This run uses the IHP SG13G2 PDK with a modified .lib file. The gates' delay, capacitance and power values were changed, so the results differ from those of the original IHP SG13G2. The other PDK files (.lef, .gds, wire RC) are unchanged.

[src/rtl/latch_8bit_ctrl_if.sv]
// Bus-side request/response bundle for latch_8bit_ctrl.
//   wr_req, rd_req, wr_data : requester -> controller (single-cycle requests)
//   busy, done, rd_valid    : controller status (registered)
//   rd_data                 : last byte captured from the latch
// master = core logic issuing requests, slave = the controller.
interface latch_8bit_ctrl_if;
  logic       wr_req;
  logic       rd_req;
  logic [7:0] wr_data;
  logic       busy;
  logic       done;
  logic [7:0] rd_data;
  logic       rd_valid;

  modport master (
    output wr_req, rd_req, wr_data,
    input  busy, done, rd_data, rd_valid
  );

  modport slave (
    input  wr_req, rd_req, wr_data,
    output busy, done, rd_data, rd_valid
  );
endinterface

[src/rtl/latch_8bit_ctrl.sv]
// Controller for one 8-bit transparent latch (LE active-high, nOE active-low).
// Turns single-cycle write/read requests into timed LE strobes and nOE access
// windows.
//   clk     : system clock, rising edge
//   rst     : synchronous reset, active-high
//   bus     : request/status bundle (slave side)
//   lat_d   : latch data input
//   lat_le  : latch enable
//   lat_noe : latch output enable, active-low
//   lat_q   : latch data output
// Write latency (accept edge to done) = SETUP_CYC+PULSE_CYC+HOLD_CYC+1,
// read latency = ACC_CYC+2. All outputs are registered.
module latch_8bit_ctrl #(
  parameter int unsigned SETUP_CYC = 1,
  parameter int unsigned PULSE_CYC = 2,
  parameter int unsigned HOLD_CYC  = 1,
  parameter int unsigned ACC_CYC   = 2,
  parameter int unsigned CNT_W     = 4
) (
  input  logic                clk,
  input  logic                rst,
  latch_8bit_ctrl_if.slave    bus,
  output logic [7:0]          lat_d,
  output logic                lat_le,
  output logic                lat_noe,
  input  logic [7:0]          lat_q
);

  typedef enum logic [2:0] {
    IDLE,
    W_SETUP,
    W_PULSE,
    W_HOLD,
    R_ACCESS,
    R_SAMPLE,
    FINISH
  } state_t;

  localparam logic [CNT_W-1:0] SETUP_LD = CNT_W'(SETUP_CYC - 1);
  localparam logic [CNT_W-1:0] PULSE_LD = CNT_W'(PULSE_CYC - 1);
  localparam logic [CNT_W-1:0] HOLD_LD  = CNT_W'(HOLD_CYC - 1);
  localparam logic [CNT_W-1:0] ACC_LD   = CNT_W'(ACC_CYC - 1);

  state_t           state,   stateNext;
  logic [CNT_W-1:0] cnt,     cntNext;
  logic [7:0]       latD,    latDNext;
  logic             latLe,   latLeNext;
  logic             latNoe,  latNoeNext;
  logic             busy,    busyNext;
  logic             done,    doneNext;
  logic             rdValid, rdValidNext;
  logic [7:0]       rdData,  rdDataNext;
  logic             rdPend,  rdPendNext;

  // Every output is computed one cycle ahead here and registered below, so
  // strobe edges line up with state transitions and nothing is combinational
  // from inputs to outputs.
  always_comb begin
    stateNext   = state;
    cntNext     = cnt;
    latDNext    = latD;
    latLeNext   = latLe;
    latNoeNext  = latNoe;
    busyNext    = busy;
    doneNext    = 1'b0;
    rdValidNext = 1'b0;
    rdDataNext  = rdData;
    rdPendNext  = rdPend;

    case (state)
      IDLE: begin
        cntNext = '0;
        // Write wins over a simultaneous read; the read is simply dropped.
        if (bus.wr_req) begin
          latDNext  = bus.wr_data;
          cntNext   = SETUP_LD;
          busyNext  = 1'b1;
          stateNext = W_SETUP;
        end else if (bus.rd_req) begin
          latNoeNext = 1'b0;
          cntNext    = ACC_LD;
          busyNext   = 1'b1;
          stateNext  = R_ACCESS;
        end
      end

      W_SETUP: begin
        if (cnt == '0) begin
          latLeNext = 1'b1;
          cntNext   = PULSE_LD;
          stateNext = W_PULSE;
        end else begin
          cntNext = cnt - 1'b1;
        end
      end

      W_PULSE: begin
        if (cnt == '0) begin
          latLeNext = 1'b0;
          cntNext   = HOLD_LD;
          stateNext = W_HOLD;
        end else begin
          cntNext = cnt - 1'b1;
        end
      end

      W_HOLD: begin
        if (cnt == '0) begin
          stateNext = FINISH;
        end else begin
          cntNext = cnt - 1'b1;
        end
      end

      R_ACCESS: begin
        // Capture on the edge that closes the access window, while nOE is
        // still low, and release the latch output at that same edge.
        if (cnt == '0) begin
          rdDataNext = lat_q;
          latNoeNext = 1'b1;
          stateNext  = R_SAMPLE;
        end else begin
          cntNext = cnt - 1'b1;
        end
      end

      R_SAMPLE: begin
        rdPendNext = 1'b1;
        stateNext  = FINISH;
      end

      FINISH: begin
        doneNext    = 1'b1;
        rdValidNext = rdPend;
        rdPendNext  = 1'b0;
        busyNext    = 1'b0;
        cntNext     = '0;
        stateNext   = IDLE;
      end

      default: begin
        stateNext = IDLE;
      end
    endcase
  end

  always_ff @(posedge clk) begin
    if (rst) begin
      state   <= IDLE;
      cnt     <= '0;
      latD    <= '0;
      latLe   <= 1'b0;
      latNoe  <= 1'b1;
      busy    <= 1'b0;
      done    <= 1'b0;
      rdValid <= 1'b0;
      rdData  <= '0;
      rdPend  <= 1'b0;
    end else begin
      state   <= stateNext;
      cnt     <= cntNext;
      latD    <= latDNext;
      latLe   <= latLeNext;
      latNoe  <= latNoeNext;
      busy    <= busyNext;
      done    <= doneNext;
      rdValid <= rdValidNext;
      rdData  <= rdDataNext;
      rdPend  <= rdPendNext;
    end
  end

  assign bus.busy     = busy;
  assign bus.done     = done;
  assign bus.rd_valid = rdValid;
  assign bus.rd_data  = rdData;
  assign lat_d        = latD;
  assign lat_le       = latLe;
  assign lat_noe      = latNoe;

endmodule

[src/flat_wrapper.sv]
// flat-port wrapper written by rule: the top's interface ports become plain ports
module latch_8bit_ctrl_flat 
#(
  parameter int unsigned SETUP_CYC = 1,
  parameter int unsigned PULSE_CYC = 2,
  parameter int unsigned HOLD_CYC  = 1,
  parameter int unsigned ACC_CYC   = 2,
  parameter int unsigned CNT_W     = 4
)
  (clk, rst, lat_d, lat_le, lat_noe, lat_q, bus_wr_req, bus_rd_req, bus_wr_data, bus_busy, bus_done, bus_rd_data, bus_rd_valid);
  latch_8bit_ctrl_if bus_i ();
  input  logic clk;
  input  logic rst;
  output logic [7:0] lat_d;
  output logic lat_le;
  output logic lat_noe;
  input  logic [7:0] lat_q;
  input wire logic [$bits(bus_i.wr_req)-1:0] bus_wr_req;
  input wire logic [$bits(bus_i.rd_req)-1:0] bus_rd_req;
  input wire logic [$bits(bus_i.wr_data)-1:0] bus_wr_data;
  output wire logic [$bits(bus_i.busy)-1:0] bus_busy;
  output wire logic [$bits(bus_i.done)-1:0] bus_done;
  output wire logic [$bits(bus_i.rd_data)-1:0] bus_rd_data;
  output wire logic [$bits(bus_i.rd_valid)-1:0] bus_rd_valid;
  assign bus_i.wr_req = bus_wr_req;
  assign bus_i.rd_req = bus_rd_req;
  assign bus_i.wr_data = bus_wr_data;
  assign bus_busy = bus_i.busy;
  assign bus_done = bus_i.done;
  assign bus_rd_data = bus_i.rd_data;
  assign bus_rd_valid = bus_i.rd_valid;
  latch_8bit_ctrl #(.SETUP_CYC(SETUP_CYC), .PULSE_CYC(PULSE_CYC), .HOLD_CYC(HOLD_CYC), .ACC_CYC(ACC_CYC), .CNT_W(CNT_W)) u_core (.clk(clk), .rst(rst), .bus(bus_i), .lat_d(lat_d), .lat_le(lat_le), .lat_noe(lat_noe), .lat_q(lat_q));
endmodule
[config.mk]
export PLATFORM = ihp-sg13g2
export DESIGN_NAME = latch_8bit_ctrl_flat
export DESIGN_NICKNAME = d
export VERILOG_FILES = /design/src/rtl/latch_8bit_ctrl_if.sv /design/src/rtl/latch_8bit_ctrl.sv /design/src/flat_wrapper.sv
export SDC_FILE = /design/constraint.sdc
export NUM_CORES = 1
export LEC_CHECK = 0
export ABC_AREA = 1
export ABC_CLOCK_PERIOD_IN_PS = 3100
export BUFFER_PORTS_ARGS = -buffer_cell sg13g2_buf_1
export CORE_MARGIN = 35
export CORE_UTILIZATION = 57
export CTS_BUF_LIST = sg13g2_buf_16
export DETAILED_ROUTE_END_ITERATION = 16
export LIB_FILES = /design/modified/sg13g2_stdcell_typ_1p20V_25C.lib
export PLACE_DENSITY = 0.94
export SETUP_SLACK_MARGIN = 0.3
export SYNTH_ARGS = -nofsm -noshare
export SYNTH_HDL_FRONTEND = slang
export SYNTH_SLANG_ARGS = --single-unit
[constraint.sdc]
create_clock -name clk -period 3.1 [get_ports clk]
set_input_delay 0.465 -clock clk [delete_from_list [all_inputs] [get_ports clk]]
set_output_delay 0.465 -clock clk [all_outputs]
set_load 0.1 [all_outputs]
[ihp-sg13g2_excerpts/config.mk]
# Some lines of ihp-sg13g2/config.mk
# A value set with ?= is a default, which the design's own settings replace.
export DONT_USE_CELLS += \
sg13g2_lgcp_1 \
sg13g2_sighold \
sg13g2_slgcp_1 \
sg13g2_dfrbp_2
export CORE_MARGIN ?= 17.5
export PLACE_DENSITY ?= 0.65
export MIN_ROUTING_LAYER    ?= Metal2
export MAX_ROUTING_LAYER    ?= Metal5
[ihp-sg13g2_excerpts/tech.lef]
# Some lines of ihp-sg13g2/lef/sg13g2_tech.lef
LAYER Metal1
  TYPE ROUTING ;
  DIRECTION HORIZONTAL ;
  PITCH 0.42 ;
  WIDTH 0.16 ;
END Metal1
LAYER Metal2
  TYPE ROUTING ;
  DIRECTION VERTICAL ;
  PITCH 0.48 ;
  WIDTH 0.20 ;
END Metal2
LAYER Metal3
  TYPE ROUTING ;
  DIRECTION HORIZONTAL ;
  PITCH 0.42 ;
  WIDTH 0.20 ;
END Metal3
LAYER Metal4
  TYPE ROUTING ;
  DIRECTION VERTICAL ;
  PITCH 0.48 ;
  WIDTH 0.20 ;
END Metal4
LAYER Metal5
  TYPE ROUTING ;
  DIRECTION HORIZONTAL ;
  PITCH 0.42 ;
  WIDTH 0.20 ;
END Metal5
# Some lines of ihp-sg13g2/lef/sg13g2_stdcell.lef
SITE CoreSite
  CLASS CORE ;
  SIZE 0.48 BY 3.78 ;
END CoreSite
[ihp-sg13g2_excerpts/setRC.tcl]
# Some lines of ihp-sg13g2/setRC.tcl
# Resistance in kohm and capacitance in pF, per um of wire. Final timing uses extracted values instead.
set_layer_rc -layer Metal2 -resistance 2.53519E-03 -capacitance 1.69121E-04
set_layer_rc -layer Metal3 -resistance 1.54329E-03 -capacitance 1.82832E-04
set_layer_rc -layer Metal4 -resistance 6.31424E-04 -capacitance 1.66454E-04
set_layer_rc -layer Metal5 -resistance 6.84051E-04 -capacitance 8.57431E-05
set_wire_rc -signal -resistance 2.07259E-03 -capacitance 1.73072E-04
set_wire_rc -clock -resistance 2.48603E-03 -capacitance 1.44812E-04
[ihp-sg13g2_excerpts/modified/cells.lib]
/* Modified .lib (not the original IHP SG13G2 values) */
/* An excerpt, not the whole library; the values are the modified ones that the flow read. Cells:
   for some kinds of gate, the type with the most total area after synthesis of the first run. It
   also covers part of the worst setup path after layout of the first run. Some of that path's arcs
   have their delay table, with only the index points near the path's slews and loads. The other
   tables are samples, cut to their first index points. Everything else is left out. */
/* /design/modified/sg13g2_stdcell_typ_1p20V_25C.lib (modified) */
library (sg13g2_stdcell_typ_1p20V_25C) {
  delay_model : table_lookup;
  capacitive_load_unit (1,pf);
  leakage_power_unit : "1pW";
  time_unit : "1ns";
  voltage_unit : "1V";
  nom_voltage : 1.2;
  power_lut_template (POWER_7x7ds1) {
    variable_1 : input_transition_time;
    variable_2 : total_output_net_capacitance;
  }
  lu_table_template (TIMING_DELAY_7x7ds1) {
    variable_1 : input_net_transition;
    variable_2 : total_output_net_capacitance;
  }
  power_lut_template (passive_POWER_7x1ds1) {
    variable_1 : input_transition_time;
  }
  cell (sg13g2_a21oi_1) {
    area : 9.072;
    cell_leakage_power : 200.335;
    pin (Y) {
      direction : "output";
      function : "!((A1*A2)+B1)";
      timing () {
        related_pin : "A1";
        timing_sense : negative_unate;
        timing_type : combinational;
        cell_rise (TIMING_DELAY_7x7ds1) {
          index_1 ("0.0186, 0.0966");
          index_2 ("0.001, 0.0234, 0.039");
          values ( \
            "0.0501939, 0.191212, 0.287548", \
            "0.0777331, 0.225943, 0.322732" \
          );
        }
      }
      internal_power () {
        related_pin : "B1";
        rise_power (POWER_7x7ds1) {
          index_1 ("0.0186, 0.0966");
          index_2 ("0.001, 0.0234");
          values ( \
            "0.00224888, 0.00269757", \
            "0.00218927, 0.00244801" \
          );
        }
      }
    }
    pin (A1) {
      direction : "input";
      capacitance : 0.00250155;
      rise_capacitance : 0.00247831;
      fall_capacitance : 0.00252479;
    }
    pin (A2) {
      direction : "input";
      capacitance : 0.00253108;
      rise_capacitance : 0.00256953;
      fall_capacitance : 0.00249262;
    }
    pin (B1) {
      direction : "input";
      capacitance : 0.00238898;
      rise_capacitance : 0.0024475;
      fall_capacitance : 0.00233047;
    }
  }
  cell (sg13g2_and2_1) {
    area : 9.072;
    cell_leakage_power : 189.902;
    pin (X) {
      direction : "output";
      function : "(A*B)";
      timing () {
        related_pin : "A";
        timing_sense : positive_unate;
        timing_type : combinational;
        cell_rise (TIMING_DELAY_7x7ds1) {
          index_1 ("0.0186, 0.0966, 0.174");
          index_2 ("0.001, 0.0234, 0.039");
          values ( \
            "0.0815459, 0.166151, 0.219906", \
            "0.121139, 0.206941, 0.260603", \
            "0.147122, 0.23394, 0.287879" \
          );
        }
      }
    }
    pin (A) {
      direction : "input";
      capacitance : 0.00256799;
      rise_capacitance : 0.00256981;
      fall_capacitance : 0.00256615;
    }
    pin (B) {
      direction : "input";
      capacitance : 0.00256148;
      rise_capacitance : 0.00261539;
      fall_capacitance : 0.00250757;
    }
  }
  cell (sg13g2_buf_1) {
    area : 7.2576;
    pin (X) {
      direction : "output";
      function : "A";
      timing () {
        related_pin : "A";
        timing_sense : positive_unate;
        timing_type : combinational;
        cell_fall (TIMING_DELAY_7x7ds1) {
          index_1 ("0.0186, 0.0966");
          index_2 ("0.001, 0.0234, 0.039");
          values ( \
            "0.0758856, 0.155363, 0.205595", \
            "0.123093, 0.204676, 0.255002" \
          );
        }
      }
    }
    pin (A) {
      direction : "input";
      capacitance : 0.0024671;
      rise_capacitance : 0.00249908;
      fall_capacitance : 0.00243511;
    }
  }
  cell (sg13g2_buf_2) {
    area : 9.072;
    cell_leakage_power : 423;
    pin (X) {
      direction : "output";
      function : "A";
    }
    pin (A) {
      direction : "input";
      capacitance : 0.00285499;
      rise_capacitance : 0.00290267;
      fall_capacitance : 0.00280732;
    }
  }
  cell (sg13g2_dfrbpq_1) {
    area : 48.9888;
    cell_leakage_power : 1220.13;
    pin (Q) {
      direction : "output";
      function : "IQ";
      timing () {
        related_pin : "CLK";
        timing_sense : non_unate;
        timing_type : rising_edge;
        cell_fall (TIMING_DELAY_7x7ds1) {
          index_1 ("0.0186, 0.0966");
          index_2 ("0.0234, 0.039");
          values ( \
            "0.276036, 0.321725", \
            "0.325846, 0.371716" \
          );
        }
      }
    }
    pin (CLK) {
      direction : "input";
      capacitance : 0.00249271;
      rise_capacitance : 0.00267242;
      fall_capacitance : 0.00228306;
      internal_power () {
        rise_power (passive_POWER_7x1ds1) {
          index_1 ("0.0186, 0.0966");
          values ( \
            "0.013919, 0.0134322" \
          );
        }
      }
    }
    pin (D) {
      direction : "input";
      capacitance : 0.00127766;
      rise_capacitance : 0.00126858;
      fall_capacitance : 0.00128675;
    }
    pin (RESET_B) {
      direction : "input";
      capacitance : 0.00457799;
      rise_capacitance : 0.00458693;
      fall_capacitance : 0.00457054;
    }
    ff (IQ,IQN) {
      clear : "RESET_B'";
      clocked_on : "CLK";
      next_state : "D";
    }
  }
  cell (sg13g2_inv_1) {
    area : 5.4432;
    cell_leakage_power : 90.7246;
    pin (Y) {
      direction : "output";
      function : "!(A)";
    }
    pin (A) {
      direction : "input";
      capacitance : 0.00355564;
      rise_capacitance : 0.00361981;
      fall_capacitance : 0.00349148;
    }
  }
  cell (sg13g2_inv_4) {
    area : 10.8864;
    pin (Y) {
      direction : "output";
      function : "!(A)";
      timing () {
        related_pin : "A";
        timing_sense : negative_unate;
        timing_type : combinational;
        cell_fall (TIMING_DELAY_7x7ds1) {
          index_1 ("0.174, 0.3294");
          index_2 ("0.001, 0.0936");
          values ( \
            "0.0559075, 0.212278", \
            "0.0697967, 0.283437" \
          );
        }
      }
    }
    pin (A) {
      direction : "input";
      capacitance : 0.0139142;
      rise_capacitance : 0.0141637;
      fall_capacitance : 0.0136646;
    }
  }
  cell (sg13g2_nand2_1) {
    area : 7.2576;
    cell_leakage_power : 162.491;
    pin (Y) {
      direction : "output";
      function : "!(A*B)";
    }
    pin (A) {
      direction : "input";
      capacitance : 0.00242418;
      rise_capacitance : 0.00245922;
      fall_capacitance : 0.00238914;
    }
    pin (B) {
      direction : "input";
      capacitance : 0.00250162;
      rise_capacitance : 0.00260067;
      fall_capacitance : 0.00240257;
    }
  }
  cell (sg13g2_nand2_2) {
    area : 10.8864;
    pin (Y) {
      direction : "output";
      function : "!(A*B)";
      timing () {
        related_pin : "A";
        timing_sense : negative_unate;
        timing_type : combinational;
        cell_fall (TIMING_DELAY_7x7ds1) {
          index_1 ("0.0966, 0.174, 0.3294");
          index_2 ("0.001, 0.0468");
          values ( \
            "0.0710497, 0.248032", \
            "0.0882707, 0.300531", \
            "0.11145, 0.383129" \
          );
        }
      }
    }
    pin (A) {
      direction : "input";
      capacitance : 0.00469696;
      rise_capacitance : 0.00477474;
      fall_capacitance : 0.00461919;
    }
    pin (B) {
      direction : "input";
      capacitance : 0.00479903;
      rise_capacitance : 0.00499994;
      fall_capacitance : 0.00459812;
    }
  }
  cell (sg13g2_nor2_1) {
    area : 7.2576;
    cell_leakage_power : 192.383;
    pin (Y) {
      direction : "output";
      function : "!(A+B)";
      timing () {
        related_pin : "B";
        timing_sense : negative_unate;
        timing_type : combinational;
        cell_rise (TIMING_DELAY_7x7ds1) {
          index_1 ("0.0966, 0.174, 0.3294");
          index_2 ("0.001, 0.0234");
          values ( \
            "0.0664829, 0.231634", \
            "0.0805686, 0.269552", \
            "0.0997917, 0.336147" \
          );
        }
      }
      internal_power () {
        related_pin : "B";
        rise_power (POWER_7x7ds1) {
          index_1 ("0.0186, 0.0966");
          index_2 ("0.001, 0.0234");
          values ( \
            "0.00197527, 0.00234472", \
            "0.0019015, 0.00212074" \
          );
        }
      }
    }
    pin (A) {
      direction : "input";
      capacitance : 0.00370963;
      rise_capacitance : 0.00367486;
      fall_capacitance : 0.0037444;
    }
    pin (B) {
      direction : "input";
      capacitance : 0.00356125;
      rise_capacitance : 0.00365118;
      fall_capacitance : 0.00347131;
    }
  }
  cell (sg13g2_o21ai_1) {
    area : 9.072;
    cell_leakage_power : 245.682;
    pin (Y) {
      direction : "output";
      function : "!((A1+A2)*B1)";
      timing () {
        related_pin : "A1";
        timing_sense : negative_unate;
        timing_type : combinational;
        cell_rise (TIMING_DELAY_7x7ds1) {
          index_1 ("0.0186, 0.0966");
          index_2 ("0.001, 0.0234");
          values ( \
            "0.108283, 0.362276", \
            "0.154464, 0.414772" \
          );
        }
      }
    }
    pin (A1) {
      direction : "input";
      capacitance : 0.0032704;
      rise_capacitance : 0.00336025;
      fall_capacitance : 0.00318055;
    }
    pin (A2) {
      direction : "input";
      capacitance : 0.00324038;
      rise_capacitance : 0.00342171;
      fall_capacitance : 0.00305905;
    }
    pin (B1) {
      direction : "input";
      capacitance : 0.00311334;
      rise_capacitance : 0.00320063;
      fall_capacitance : 0.00302605;
    }
  }
  cell (sg13g2_tiehi) {
    area : 7.2576;
    cell_leakage_power : 80.1312;
    pin (L_HI) {
      direction : "output";
      function : "1";
    }
  }
  cell (sg13g2_xor2_1) {
    area : 14.5152;
    cell_leakage_power : 269.833;
    pin (X) {
      direction : "output";
      function : "(A^B)";
      timing () {
        related_pin : "A";
        timing_sense : non_unate;
        timing_type : combinational;
        cell_rise (TIMING_DELAY_7x7ds1) {
          index_1 ("0.0186, 0.0966");
          index_2 ("0.001, 0.0234");
          values ( \
            "0.0775186, 0.25168", \
            "0.115288, 0.295372" \
          );
        }
      }
    }
    pin (A) {
      direction : "input";
      capacitance : 0.00695178;
      rise_capacitance : 0.00703452;
      fall_capacitance : 0.00686902;
    }
    pin (B) {
      direction : "input";
      capacitance : 0.00621409;
      rise_capacitance : 0.00631229;
      fall_capacitance : 0.00611588;
    }
  }
}
Results with the modified .lib:
---- Word level (Yosys, flattened, before mapping) ----
Cells that the tools add are included.
cells by class
  add/subtract/negate cells ............... 1
  reductions and logical operators ........ 16
  equality and inequality tests ........... 14
  multiplexer cells ....................... 24
  bitwise logic cells ..................... 1
operators by type and width
  operator                                               number
  one-hot mux 4 bit (5 select lines)                     1
  two-way mux 3 bit                                      6
  one-hot mux 3 bit (6 select lines)                     1
  two-way mux 4 bit                                      4
  equality test 3 bit, second input constant             3
  two-way mux 1 bit                                      8
  inequality test 2 x 1 -> 1 bit, second input constant  4
  one-hot mux 1 bit (2 select lines)                     4
  AND reduction 2 bit                                    4
  nonzero test 2 bit                                     4
  equality test 3 x 2 -> 1 bit, second input constant    2
  inequality test 2 bit, second input constant           3
  AND reduction 5 bit                                    1
  nonzero test 5 bit                                     1
  zero test 4 bit                                        1
  AND reduction 4 bit                                    1
  OR reduction 2 bit                                     2
  subtractor 4 x 1 -> 4 bit, second input constant       1
  equality test 3 x 1 -> 1 bit, second input constant    1
  zero test 3 bit                                        1
  inequality test 3 bit, second input constant           1
  AND reduction 3 bit                                    1
  inverter 1 bit                                         1
storage, ports and cells
  input port bits ......................... 20
  output and inout port bits .............. 21
  flip-flop bits (word level) ............. 29

---- Logic depth before layout (Yosys ltp) ----
Gate-level depths: netlist of the first run.
  depth in word-level cells ............... 4
  depth in mapped cells ................... 8
  gate-level depth less buffers ........... 8

---- Worst setup path before layout of the first run ----
OpenSTA, ideal clock, no wires.
  path kind ............................... input -> register
  start ................................... in rst
  end ..................................... reg u_core.cnt[2]
  slack ................................... 1.835 ns
  arrival time ............................ 1.105 ns
  stages on the path ...................... 6
  buffers on the path ..................... 2
  cells stage by stage .................... buf_2 inv_1 buf_2 nor2b_1 inv_1 nor2_1
RTL lines
  element               RTL line                source
  from (decl)           flat_wrapper.sv:13      input logic rst;
  to (signal assigned)  latch_8bit_ctrl.sv:161  cnt <= cntNext;
  to (decl)             latch_8bit_ctrl.sv:45   logic [CNT_W-1:0] cnt, cntNext;

---- Worst setup path after layout of the first run ----
  start ................................... reg u_core.state[1]
  end ..................................... reg u_core.rdData[2], in the netlist u_core.bus.rd_data[2]
on the way
  cells in the longest elaborated chain, start to end .. 2
ends and longest elaborated chain
  element                        RTL line                source
  from (decl)                    latch_8bit_ctrl.sv:44   state_t state, stateNext;
  from (signal assigned)         latch_8bit_ctrl.sv:160  state <= stateNext;
  equality test 3 bit            latch_8bit_ctrl.sv:70   case (state)
  AND reduction 2 bit (no line)  --
  to (signal assigned)           latch_8bit_ctrl.sv:168  rdData <= rdDataNext;
  to (decl)                      latch_8bit_ctrl.sv:52   logic [7:0] rdData, rdDataNext;
No other way between the ends.
A chain may end at the register's enable or synchronous reset.

---- Use of the excerpt's cells after synthesis of the first run ----
instances and area
  cell type        number  total area (um2)
  dfrbpq_1         29      1420.7
  nor2_1           40      290.3
  a21oi_1          19      172.4
  inv_1            23      125.2
  nand2_1          13      94.3
  o21ai_1          8       72.6
  buf_2            3       27.2
  nand2_2          2       21.8
  xor2_1           1       14.5
  inv_4            1       10.9
  and2_1           1       9.1
  buf_1            1       7.3
  tiehi            1       7.3
  other types (9)  34      342.9
  total            176     2616.4

---- Worst setup path after layout of the first run, arc by arc ----
With extracted wires. A load is pins plus wire; the timer also models wire resistance, so a delay can differ from the table's value at that load.
start of the path
  path kind ............................... register -> register
  clock arrival at the launching flip-flop .. 0.2466 ns
arc by arc
  cell type  arc       transitions   wire delay to the input (ns)  input transition (ns)  fanout  load capacitance (pF)  cell delay (ns)
  dfrbpq_1   CLK -> Q  rise -> fall  0.0000                        0.0306                 5       0.0296                 0.3013
  nor2_2     B -> Y    fall -> rise  0.0008                        0.1270                 5       0.0295                 0.1860
  nand2_2    A -> Y    rise -> fall  0.0004                        0.1660                 5       0.0261                 0.2007
  nor2_2     A -> Y    fall -> rise  0.0003                        0.1624                 5       0.0256                 0.1866
  buf_1      A -> X    rise -> rise  0.0002                        0.1517                 6       0.0411                 0.3080
  inv_4      A -> Y    rise -> fall  0.0004                        0.2490                 6       0.0246                 0.1094
  buf_1      A -> X    fall -> fall  0.0002                        0.0806                 4       0.0228                 0.1920
  nor2_1     B -> Y    fall -> rise  0.0004                        0.1127                 1       0.0042                 0.0934
  nor3_1     C -> Y    rise -> fall  0.0000                        0.0798                 1       0.0034                 0.0564
end of the path
  arrival time ............................ 1.8831 ns
  data required time ...................... 3.1730 ns
  slack ................................... 1.2899 ns

Results with the modified .lib:
==> PnR_summary.wiki, run 1 <==
{| class="wikitable"
! Metric !! Value
|-
| DRT Wirelength || 5960 um
|-
| Highest ir drop seen on vdd || 7.11 mV
|-
| Relative slew margins || 73.1%
|-
| Cts-stage hold buffer count || 0
|-
| Share of post-route cells with drive strength above 1 || 7.75%
|-
| Die Span Y || 138 um
|-
| Transition at the pin with the smallest max-transition slack || 0.674 ns
|-
| CTS tree || done
|-
| Pin count of the biggest net entering global routing || 9
|-
| Synthesized area per cell || 14.9 sq um
|-
| Most common library cell in the layout ignoring fill and taps || sg13g2_buf_1
|-
| Final Worst Setup Slack || 1.29 ns
|-
| Highest net fanout along the worst path || 6
|-
| Port-buffer cells || 40
|-
| Hold WC Path Type || register to register
|-
| Post-route clock period utilization || 58.4%
|-
| Antenna Nets Post-Route || 0
|-
| Root Buffer || sg13g2_buf_16
|-
| Data arrival time of the worst path || 1.88 ns
|-
| Yosys warnings || 1
|-
| Worst clock skew || 0.00384 ns
|-
| Status || finished, final reports clean
|-
| Synth-to-layout area growth || 35.2%
|-
| Number of antenna diodes || 0
|-
| Crit Path Class || register to register
|-
| Unrepaired setup endpoints after global routing || false
|-
| Maximum buffer depth of the clock tree || 2
|-
| Initial Utilization || 60.2%
|-
| CP max-delay cell || sg13g2_buf_1
|-
| FILL cells || 157
|-
| Number of max-fanout violations in the final report || 0
|-
| Commonest cells after routing, fill and taps aside || 47 x sg13g2_buf_1, 40 x sg13g2_nor2_1, 29 x sg13g2_dfrbpq_1, 29 x sg13g2_tiehi, 26 x sg13g2_inv_1
|-
| Minimum clock period || 1.81 ns
|-
| Post-Synthesis Cell Area || 2620 sq um
|-
| Static leakage || 151 nW
|-
| First-pass GRT wire length || 9090 um
|-
| Number of maximum-capacitance constraint violations || 0
|-
| PwrDens || 575 nW/um^2
|-
| Total number of vias || 1347
|-
| Overflow left after global routing || 0
|-
| # Post-CTS Setup Buffers || 0
|-
| Number of violations reported at the end of detailed-routing iteration 0 || 60
|-
| Post-Syn Instances || 176
|-
| Number of clock buffers inserted by TritonCTS || 9
|-
| Slew Limit Fails || 0
|-
| Die boundary width || 138 um
|-
| Maximum single-stage delay on the critical path || 0.31 ns
|-
| Worst-skew pair later-pin latency || 0.25 ns
|-
| Post-placement setup slack || 1.28 ns
|-
| Number of storage elements in the synthesis netlist || 29
|-
| Clk pin slew, worst setup/hold paths || 0.03 ns
|-
| Placed cell areas || 3110 sq um
|-
| Startpoint type of the worst setup path || register
|-
| Fmax || 552 MHz
|-
| Clock H-tree levels || 3
|-
| Total routing usage reported by global routing || 4.37%
|-
| Final layout net count || 277
|-
| Sum Neg Setup Slack || 0 ns
|-
| Number of DRC violations after detailed routing || 0
|-
| Die Outline Area || 19000 sq um
|-
| Final routed wire length divided by cell count || 23.1 um
|-
| Placer Congestion || 0.501
|-
| Synth cell types || 22
|-
| Final instance area || 3540 sq um
|-
| Data required, critical path || 3.17 ns
|-
| # Taps || 0
|-
| Post-DP HPWL || 4520 um
|-
| Drt pass-1 iters || 4
|-
| Number of placed I/O pins || 41
|-
| Crit path cell chain || nor2_2 -> nand2_2 -> nor2_2 -> buf_1 -> inv_4 -> buf_1 -> nor2_1 -> nor3_1
|-
| Sinks on Clock Net || 29
|-
| Standard-cell row count || 17
|-
| Hold Fails Final Rpt || 0
|-
| Via count of the first global-routing pass || 1377
|-
| CP Capture Type || register
|-
| Number of antenna violations at the first check in global routing || 0
|-
| Sequential share of the synthesized area || 54.3%
|-
| Via density || 5.22
|-
| Post-route total power || 2.03 mW
|-
| Area of the core region || 4350 sq um
|-
| Final-report setup violation count || 0
|-
| Number of instances resized during post-cts repair || 0
|}
per-layer routing:
metal   track usage (%)  wire length [um]  vias to the layer above
Metal5                0                 4                        -
Metal4                0               170                        2
Metal3             5.76              2190                       44
Metal2             12.4              3590                      585
Metal1                -                 -                      716
cell usage after synthesis:
cell,n,area (sq um)
sg13g2_and2_1,1,9.07
sg13g2_nor3_1,12,109
sg13g2_nor2_2,3,32.7
sg13g2_buf_4,1,14.5
sg13g2_nor3_2,2,32.7
sg13g2_inv_2,1,7.26
sg13g2_tiehi,1,7.26
sg13g2_inv_4,1,10.9
sg13g2_nand3_1,4,36.3
sg13g2_xor2_1,1,14.5
sg13g2_nand2_2,2,21.8
sg13g2_nor2_1,40,290
sg13g2_nor2b_1,8,72.6
sg13g2_nand2b_1,1,9.07
sg13g2_a21oi_2,2,29.0
sg13g2_dfrbpq_1,29,1420
sg13g2_buf_2,3,27.2
sg13g2_buf_1,1,7.26
sg13g2_nand2_1,13,94.3
sg13g2_inv_1,23,125
sg13g2_o21ai_1,8,72.6
sg13g2_a21oi_1,19,172
logic make-up after synthesis:
kind of cell              count (synthesis)  synth area share, %
buffers and inverters                    30                 7.35
and+or+nand+nor                          86                 27.0
xor gates and xnor gates                  1                0.555
other                                     1                0.277
AOI/OAI and AO/OA                        29                 10.5
DFF                                      29                 54.3
worst paths after layout:
check	slack, ns	startpoint	to	cells past startpoint
max	1.29	u_core.state[1]	u_core.bus.rd_data[2]	8
max reg2reg	1.29	u_core.state[1]	u_core.bus.rd_data[2]	8
min reg2reg	0.37	u_core.lat_le	u_core.lat_le	2
min	0.37	u_core.lat_le	u_core.lat_le	2
metrics by stage:
| stage | util [%] | instances | hold slack, ns |
|---|---|---|---|
| floorplan | - | 204 | 0.341 |
| global placement | 71.5 | 246 | 0.344 |
| detailed placement | 71.5 | 246 | 0.362 |
| CTS | 81.3 | 258 | 0.375 |
| global route | 81.3 | 258 | 0.391 |
| finish | 81.3 | 258 | 0.370 |
sequential cells by signal (all words and copies together), names as in the netlist:
signal               flops
u_core.bus.rd_data       8
u_core.lat_d             8
u_core.cnt               4
u_core.state             3
u_core.bus.busy          1
u_core.bus.done          1
u_core.bus.rd_valid      1
u_core.lat_le            1
u_core.lat_noe           1
u_core.rdPend            1
worst max-delay path, delay by kind of cell, from the launching register on:
family | cells | cell delay (ns)
and+or+nand+nor | 5 | 0.73
buffers and inverters | 3 | 0.61
DFF | 1 | 0.30
cell type report:
class / count / area (sq um) / area share (%)
inverters: 25 / 143 / 4.05
repair buffers: 47 / 341 / 9.65
clock buffers: 9 / 408 / 11.5
clock inverters: 3 / 16.3 / 0.462
flip-flops and latches: 29 / 1420 / 40.2
multi-input cells: 116 / 996 / 28.2
tie cells: 29 / 210 / 5.95
where the power goes:
part,internal (mW),switching (mW)
combinational,0.136,0.519
clock,0.355,0.143
sequential,0.829,0.0522
Power figures use the tool's default switching activity.
==> inputs of run 2 (changes only) <==
- ABC_CLOCK_PERIOD_IN_PS: 3100 -> 1550
- CORE_ASPECT_RATIO: unset -> 0.8
- CORE_UTILIZATION: 57 -> 48
- PLACE_DENSITY: 0.94 -> 0.85
- clock period: 3.1 -> 1.55 ns (I/O delays scaled with it)
Results with the modified .lib:
==> run 2 against run 1 <==
  * Combinational power rose to 2.6 times the previous value
  * Power increased by 120%
  * Global-route usage up 0.12 points
  * Sequential cell count unchanged
  * Largest cell class unchanged
  * Critical path depth down 1
  * Final cell count rose by 11%
  * Register-to-register slack worse by 1.2 ns
  * Core utilization down 0.17 points
  * Via count up 14%
  * Sequential share of layout area down 4.7 points
  * Setup slack worse by 1.2 ns
  * Count of clock-buffer cells in the layout is the same
==> PnR_summary.wiki, run 2 (synthesized netlist as in run 1, its figures left out) <==
{| class="wikitable"
! Metric !! Value
|-
| Status || finished, final reports clean
|-
| Net switching component of the power || 1.60 mW
|-
| Die boundary width || 153 um
|-
| Combinational power share || 38.4%
|-
| Wire length on Metal2 || 3990 um
|-
| Depth of the critical timing path with buffers and inverters included || 7
|-
| Launching element of the worst setup path || u_core.cnt[1]
|-
| Die Span Y || 136 um
|-
| Capture instance of the worst register-to-register path || u_core.lat_noe
|-
| CTS tree || done
|-
| Via count of the first global-routing pass || 1466
|-
| Sinks on Clock Net || 29
|-
| Maximum single-stage delay on the critical path || 0.30 ns
|-
| Crit Path Class || register to register
|-
| Post-DP HPWL || 4410 um
|-
| Clk pin slew, worst setup/hold paths || 0.03 ns
|-
| FILL cells || 162
|-
| Drt pass-1 iters || 4
|-
| Static leakage || 190 nW
|-
| Cell internal pwr || 2.89 mW
|-
| Antenna Nets Post-Route || 0
|-
| Relative contribution of sequential cells to total power || 39.3%
|-
| Final Worst Setup Slack || 0.133 ns
|-
| Max Used Layer || Metal5
|-
| Standard-cell row count || 16
|-
| Total routing usage reported by global routing || 4.49%
|-
| Critical hold path startpoint || lat_q[2]
|-
| Final layout net count || 305
|-
| Worst reg-to-reg path cell count || 7
|-
| Startpoint type of the worst setup path || register
|-
| Post-placement setup slack || 0.0910 ns
|-
| PwrDens || 1120 nW/um^2
|-
| Final routed wire length divided by cell count || 25.7 um
|-
| Root Buffer || sg13g2_buf_16
|-
| Setup slack, reg-to-reg || 0.13 ns
|-
| Worst reg2reg startpoint || u_core.cnt[1]
|-
| Number of clock buffers inserted by TritonCTS || 9
|-
| CP Capture Type || register
|-
| Port-buffer cells || 40
|-
| Most common library cell in the layout ignoring fill and taps || sg13g2_buf_1
|-
| First-pass GRT wire length || 10100 um
|-
| Die Outline Area || 20800 sq um
|-
| Total number of vias || 1536
|-
| Count of buffer and inverter cells on the critical path || 1
|-
| Final-report setup violation count || 0
|-
| Share of post-route cells with drive strength above 1 || 28.3%
|-
| Number of violations reported at the end of detailed-routing iteration 0 || 69
|-
| Highest ir drop seen on vdd || 8.55 mV
|-
| Fmax || 706 MHz
|-
| Number of maximum-capacitance constraint violations || 0
|-
| Initial Utilization || 52.7%
|-
| Number of max-fanout violations in the final report || 0
|-
| Slew Limit Fails || 0
|-
| Hold Fails Final Rpt || 0
|-
| # Taps || 0
|-
| Worst-skew pair later-pin latency || 0.25 ns
|-
| Number of placed I/O pins || 41
|-
| Transition at the pin with the smallest max-transition slack || 0.326 ns
|-
| Post-route clock period utilization || 91.4%
|-
| Unrepaired setup endpoints after global routing || true
|-
| Maximum buffer depth of the clock tree || 2
|-
| Via density || 5.37
|-
| Area of the core region || 4960 sq um
|-
| Sum Neg Setup Slack || 0 ns
|-
| Number of DRC violations after detailed routing || 0
|-
| Number of antenna diodes || 0
|-
| Data arrival time of the worst path || 1.51 ns
|-
| Wire length on Metal4 || 546 um
|-
| Minimum clock period || 1.42 ns
|-
| DRT Wirelength || 7350 um
|-
| Cts-stage hold buffer count || 0
|-
| Pin count of the biggest net entering global routing || 9
|-
| Overflow left after global routing || 0
|-
| Highest net fanout along the worst path || 4
|-
| Clock network fraction of design power || 22.4%
|-
| Capture point of the worst path || u_core.lat_noe
|-
| Clock H-tree levels || 3
|-
| CP max-delay cell || sg13g2_dfrbpq_1
|-
| Most numerous cell on the critical path || sg13g2_nand2_2
|-
| Commonest cells after routing, fill and taps aside || 44 x sg13g2_buf_1, 30 x sg13g2_nor2_1, 29 x sg13g2_tiehi, 25 x sg13g2_dfrbpq_1, 23 x sg13g2_inv_1
|-
| Kind of cell with the highest combined delay on the critical path || simple AND/OR/NAND/NOR gates
|-
| Proportion of total power due to net switching || 35.6%
|-
| Hold WC Path Type || primary input to register
|-
| Data required, critical path || 1.64 ns
|-
| Worst clock skew || 0.00241 ns
|-
| Number of antenna violations at the first check in global routing || 0
|-
| Placer Congestion || 0.520
|-
| Synth-to-layout area growth || 54.0%
|-
| Crit path cell chain || nor3_2 -> nand2_2 -> nor2_2 -> buf_1 -> nor2_1 -> a21oi_2 -> nand2_2
|-
| Relative slew margins || 87.0%
|-
| Metal3 wire length || 2750 um
|}
[run 2: cell types whose count changed in the layout (fill, tap and decap cells not counted), moves of 7 or more]
cell and delta:
sg13g2_nor2_2 +10, sg13g2_nor2_1 -10, sg13g2_buf_2 +22, sg13g2_nand2_1 -7, sg13g2_buf_8 +8, sg13g2_nand2_2 +7
[run 2: metrics by stage]
| step | util (%) | std cells | hold WS (ns) | total power [mW] | cell area (sq um) |
|---|---|---|---|---|---|
| floorplan | - | 204 | 0.341 | 2.82 | 2820 |
| global placement | 64.1 | 251 | 0.371 | 3.07 | 3180 |
| detailed placement | 64.1 | 251 | 0.375 | 3.09 | 3180 |
| CTS | 78.6 | 285 | 0.215 | 4.33 | 3900 |
| global route | 81.1 | 286 | 0.237 | 4.67 | 4030 |
| finish | 81.1 | 286 | 0.230 | 4.50 | 4030 |
[run 2: routing by layer]
| metal | vias up | track usage (%) |
|---|---|---|
| Metal1 | 771 | - |
| Metal4 | 8 | 0 |
| Metal5 | - | 0 |
| Metal2 | 666 | 12.3 |
| Metal3 | 91 | 6.42 |
[run 2: how the worst min path moves through the flow]
stage                            end  slack (ns)  cells after the start
2_1_floorplan    u_core.bus.rd_valid        0.34                      1
3_3_place_gp     u_core.bus.rd_valid        0.37                      1
3_5_place_dp         u_core.lat_d[3]        0.37                      2
4_1_cts        u_core.bus.rd_data[2]        0.22                      3
5_1_grt        u_core.bus.rd_data[2]        0.24                      3
6_report       u_core.bus.rd_data[2]        0.23                      3
[run 2: area by class of cell]
type	instances	area [sq um]	share of cell area [%]
Sequential cell	29	1430	35.5
Multi-Input combinational cell	116	1090	27.2
Timing Repair Buffer	75	722	17.9
Clock buffer	9	408	10.1
Tie cell	29	210	5.23
Inverter	25	149	3.69
Clock inverter	3	16.3	0.405
[run 2: power groups by stage]
stage,logic (mW),registers (mW),clock network (mW)
2_1_floorplan,0.497,2.32,0
3_3_place_gp,1.31,1.76,0
3_5_place_dp,1.32,1.77,0
4_1_cts,1.56,1.76,1.01
5_1_grt,1.83,1.78,1.06
6_report,1.73,1.77,1.01
[run 2: repair_timing]
item | in CTS | in global routing
setup buffers | 22 | 1
endpoints found under the setup margin | 26 | 31
resized for setup | 29 | 21
gates cloned | 0 | 0
pin swaps | 14 | 12
[run 2: worst min-delay path, cell delays in order]
cell and delay (ns):
sg13g2_buf_1 0.08, sg13g2_nor2_1 0.08, sg13g2_nor3_1 0.05
==> inputs of run 3 (changes only) <==
- CORE_MARGIN: 35 -> 20
- SLEW_MARGIN: unset -> 5
Results with the modified .lib:
==> run 3 against run 2 <==
  * Cell area down 1.8%
  * Via count down 4.2%
  * Register-to-register slack hardly changed
  * Die area is 37% lower
  * Sequential share of layout area up 0.68 points
==> PnR_summary.wiki, run 3 (synthesized netlist as in run 1, its figures left out) <==
{| class="wikitable"
! Metric !! Value
|-
| Status || finished, final reports clean
|-
| Number of placed I/O pins || 41
|-
| Relative slew margins || 76.0%
|-
| Minimum clock period || 1.43 ns
|-
| Metal3 wire length || 2430 um
|-
| Maximum buffer depth of the clock tree || 2
|-
| Hold WC Path Type || primary input to register
|-
| Area of the core region || 4960 sq um
|-
| CP Capture Type || register
|-
| Data required, critical path || 1.62 ns
|-
| Unrepaired setup endpoints after global routing || true
|-
| Share of post-route cells with drive strength above 1 || 27.7%
|-
| CTS tree || done
|-
| Cell count after placement || 248
|-
| Startpoint type of the worst setup path || register
|-
| Total routing usage reported by global routing || 6.74%
|-
| Kind of cell with the highest combined delay on the critical path || simple AND/OR/NAND/NOR gates
|-
| Post-route clock period utilization || 92.0%
|-
| Number of antenna diodes || 0
|-
| Most common library cell in the layout ignoring fill and taps || sg13g2_buf_1
|-
| Number of violations reported at the end of detailed-routing iteration 0 || 129
|-
| Hold Fails Final Rpt || 0
|-
| Standard-cell row count || 16
|-
| Total number of vias || 1471
|-
| PwrDens || 1110 nW/um^2
|-
| Via count of the first global-routing pass || 1423
|-
| Final routed wire length divided by cell count || 23.9 um
|-
| Number of antenna violations at the first check in global routing || 0
|-
| Clock H-tree levels || 3
|-
| Cts-stage hold buffer count || 0
|-
| Commonest cells after routing, fill and taps aside || 37 x sg13g2_buf_1, 31 x sg13g2_nor2_1, 29 x sg13g2_tiehi, 24 x sg13g2_dfrbpq_1, 23 x sg13g2_inv_1
|-
| Number of DRC violations after detailed routing || 0
|-
| Final layout net count || 297
|-
| Most numerous cell on the critical path || sg13g2_nor2_2
|-
| Via density || 5.29
|-
| DRT Wirelength || 6640 um
|-
| Number of maximum-capacitance constraint violations || 0
|-
| Maximum single-stage delay on the critical path || 0.26 ns
|-
| Data arrival time of the worst path || 1.50 ns
|-
| Wire length on Metal4 || 374 um
|-
| Layout Cells excl Fill || 278
|-
| Placer Congestion || 0.518
|-
| Sinks on Clock Net || 29
|-
| Highest net fanout along the worst path || 5
|-
| Transition at the pin with the smallest max-transition slack || 0.603 ns
|-
| Root Buffer || sg13g2_buf_16
|-
| Crit Path Class || register to register
|-
| Die Span Y || 106 um
|-
| Wire length on Metal2 || 3810 um
|-
| CP max-delay cell || sg13g2_dfrbpq_2
|-
| Pin count of the biggest net entering global routing || 9
|-
| # Taps || 0
|-
| Highest ir drop seen on vdd || 8.97 mV
|-
| First-pass GRT wire length || 9450 um
|-
| Number of max-fanout violations in the final report || 0
|-
| Post-DP HPWL || 3700 um
|-
| Clk pin slew, worst setup/hold paths || 0.03 ns
|-
| Initial Utilization || 52.7%
|-
| Port-buffer cells || 40
|-
| FILL cells || 177
|-
| Hold Worst Slack || 0.223 ns
|-
| Synth-to-layout area growth || 51.2%
|-
| Final-report setup violation count || 0
|-
| Slew Limit Fails || 0
|-
| Die boundary width || 123 um
|-
| Sum Neg Setup Slack || 0 ns
|-
| Fmax || 701 MHz
|-
| Number of clock buffers inserted by TritonCTS || 9
|-
| Crit path cell chain || nor2_2 -> nand2_2 -> nor2_2 -> buf_1 -> nor2_1 -> a21oi_1 -> nand2_1
|-
| Worst-skew pair later-pin latency || 0.25 ns
|-
| Count of buffer and inverter cells on the critical path || 1
|-
| Max Used Layer || Metal5
|-
| Antenna Nets Post-Route || 0
|-
| Die Outline Area || 13000 sq um
|-
| Drt pass-1 iters || 4
|-
| Worst clock skew || 0.00239 ns
|-
| Setup slack, reg-to-reg || 0.12 ns
|-
| Static leakage || 192 nW
|-
| Final Util || 79.7%
|-
| Overflow left after global routing || 0
|}
[run 3: repair_timing]
item                                    CTS  global route
setup buffers                            12             6
gates cloned                              0             0
endpoints found under the setup margin   37            29
pin swaps                                 7            12
resized for setup                        34            30
[run 3: worst reg2reg max path: stages (launching register included)]
cell and delay (ns):
sg13g2_dfrbpq_2 0.26, sg13g2_nor2_2 0.13, sg13g2_nand2_2 0.18, sg13g2_nor2_2 0.24, sg13g2_buf_1 0.18, sg13g2_nor2_1 0.04, sg13g2_a21oi_1 0.10, sg13g2_nand2_1 0.11
[run 3: cell type report]
type	count	area, sq um	area share [%]
Clock buffer	9	408	10.3
Clock inverter	3	16.3	0.413
Inverter	25	152	3.85
Multi-Input combinational cell	116	1070	27.1
Sequential cell	29	1430	36.1
Tie cell	29	210	5.32
Timing Repair Buffer	67	668	16.9
[run 3: per-stage QoR]
step	power (mW)	cell area, sq um	setup slack [ns]
finish	4.41	3960	0.124
global route	4.56	3960	0.0464
CTS	4.20	3770	0.208
detailed placement	3.04	3140	0.145
global placement	3.02	3140	0.187
floorplan	2.82	2820	0.333
[run 3: per-layer routing]
| layer | track usage (%) | vias to the layer above |
|---|---|---|
| Metal4 | 0.415 | 3 |
| Metal5 | 0 | - |
| Metal2 | 19.5 | 654 |
| Metal3 | 8.82 | 59 |
| Metal1 | - | 755 |
[run 3: report_power, final]
group	total [mW]	switching (mW)	internal, mW
Sequential	1.77	0.103	1.67
Combinational	1.64	1.16	0.479
Clock	0.998	0.288	0.710
Total	4.41	1.55	2.86
[run 3: path summary, 6_finish.rpt]
path / startpoint / to / cells after the start
worst min-delay path: lat_q[3] / u_core.bus.rd_data[3] / 3
worst max register to register: u_core.state[0] / u_core.lat_noe / 7
worst min register to register: u_core.rdPend / u_core.bus.rd_valid / 1
worst max-delay path: u_core.state[0] / u_core.lat_noe / 7
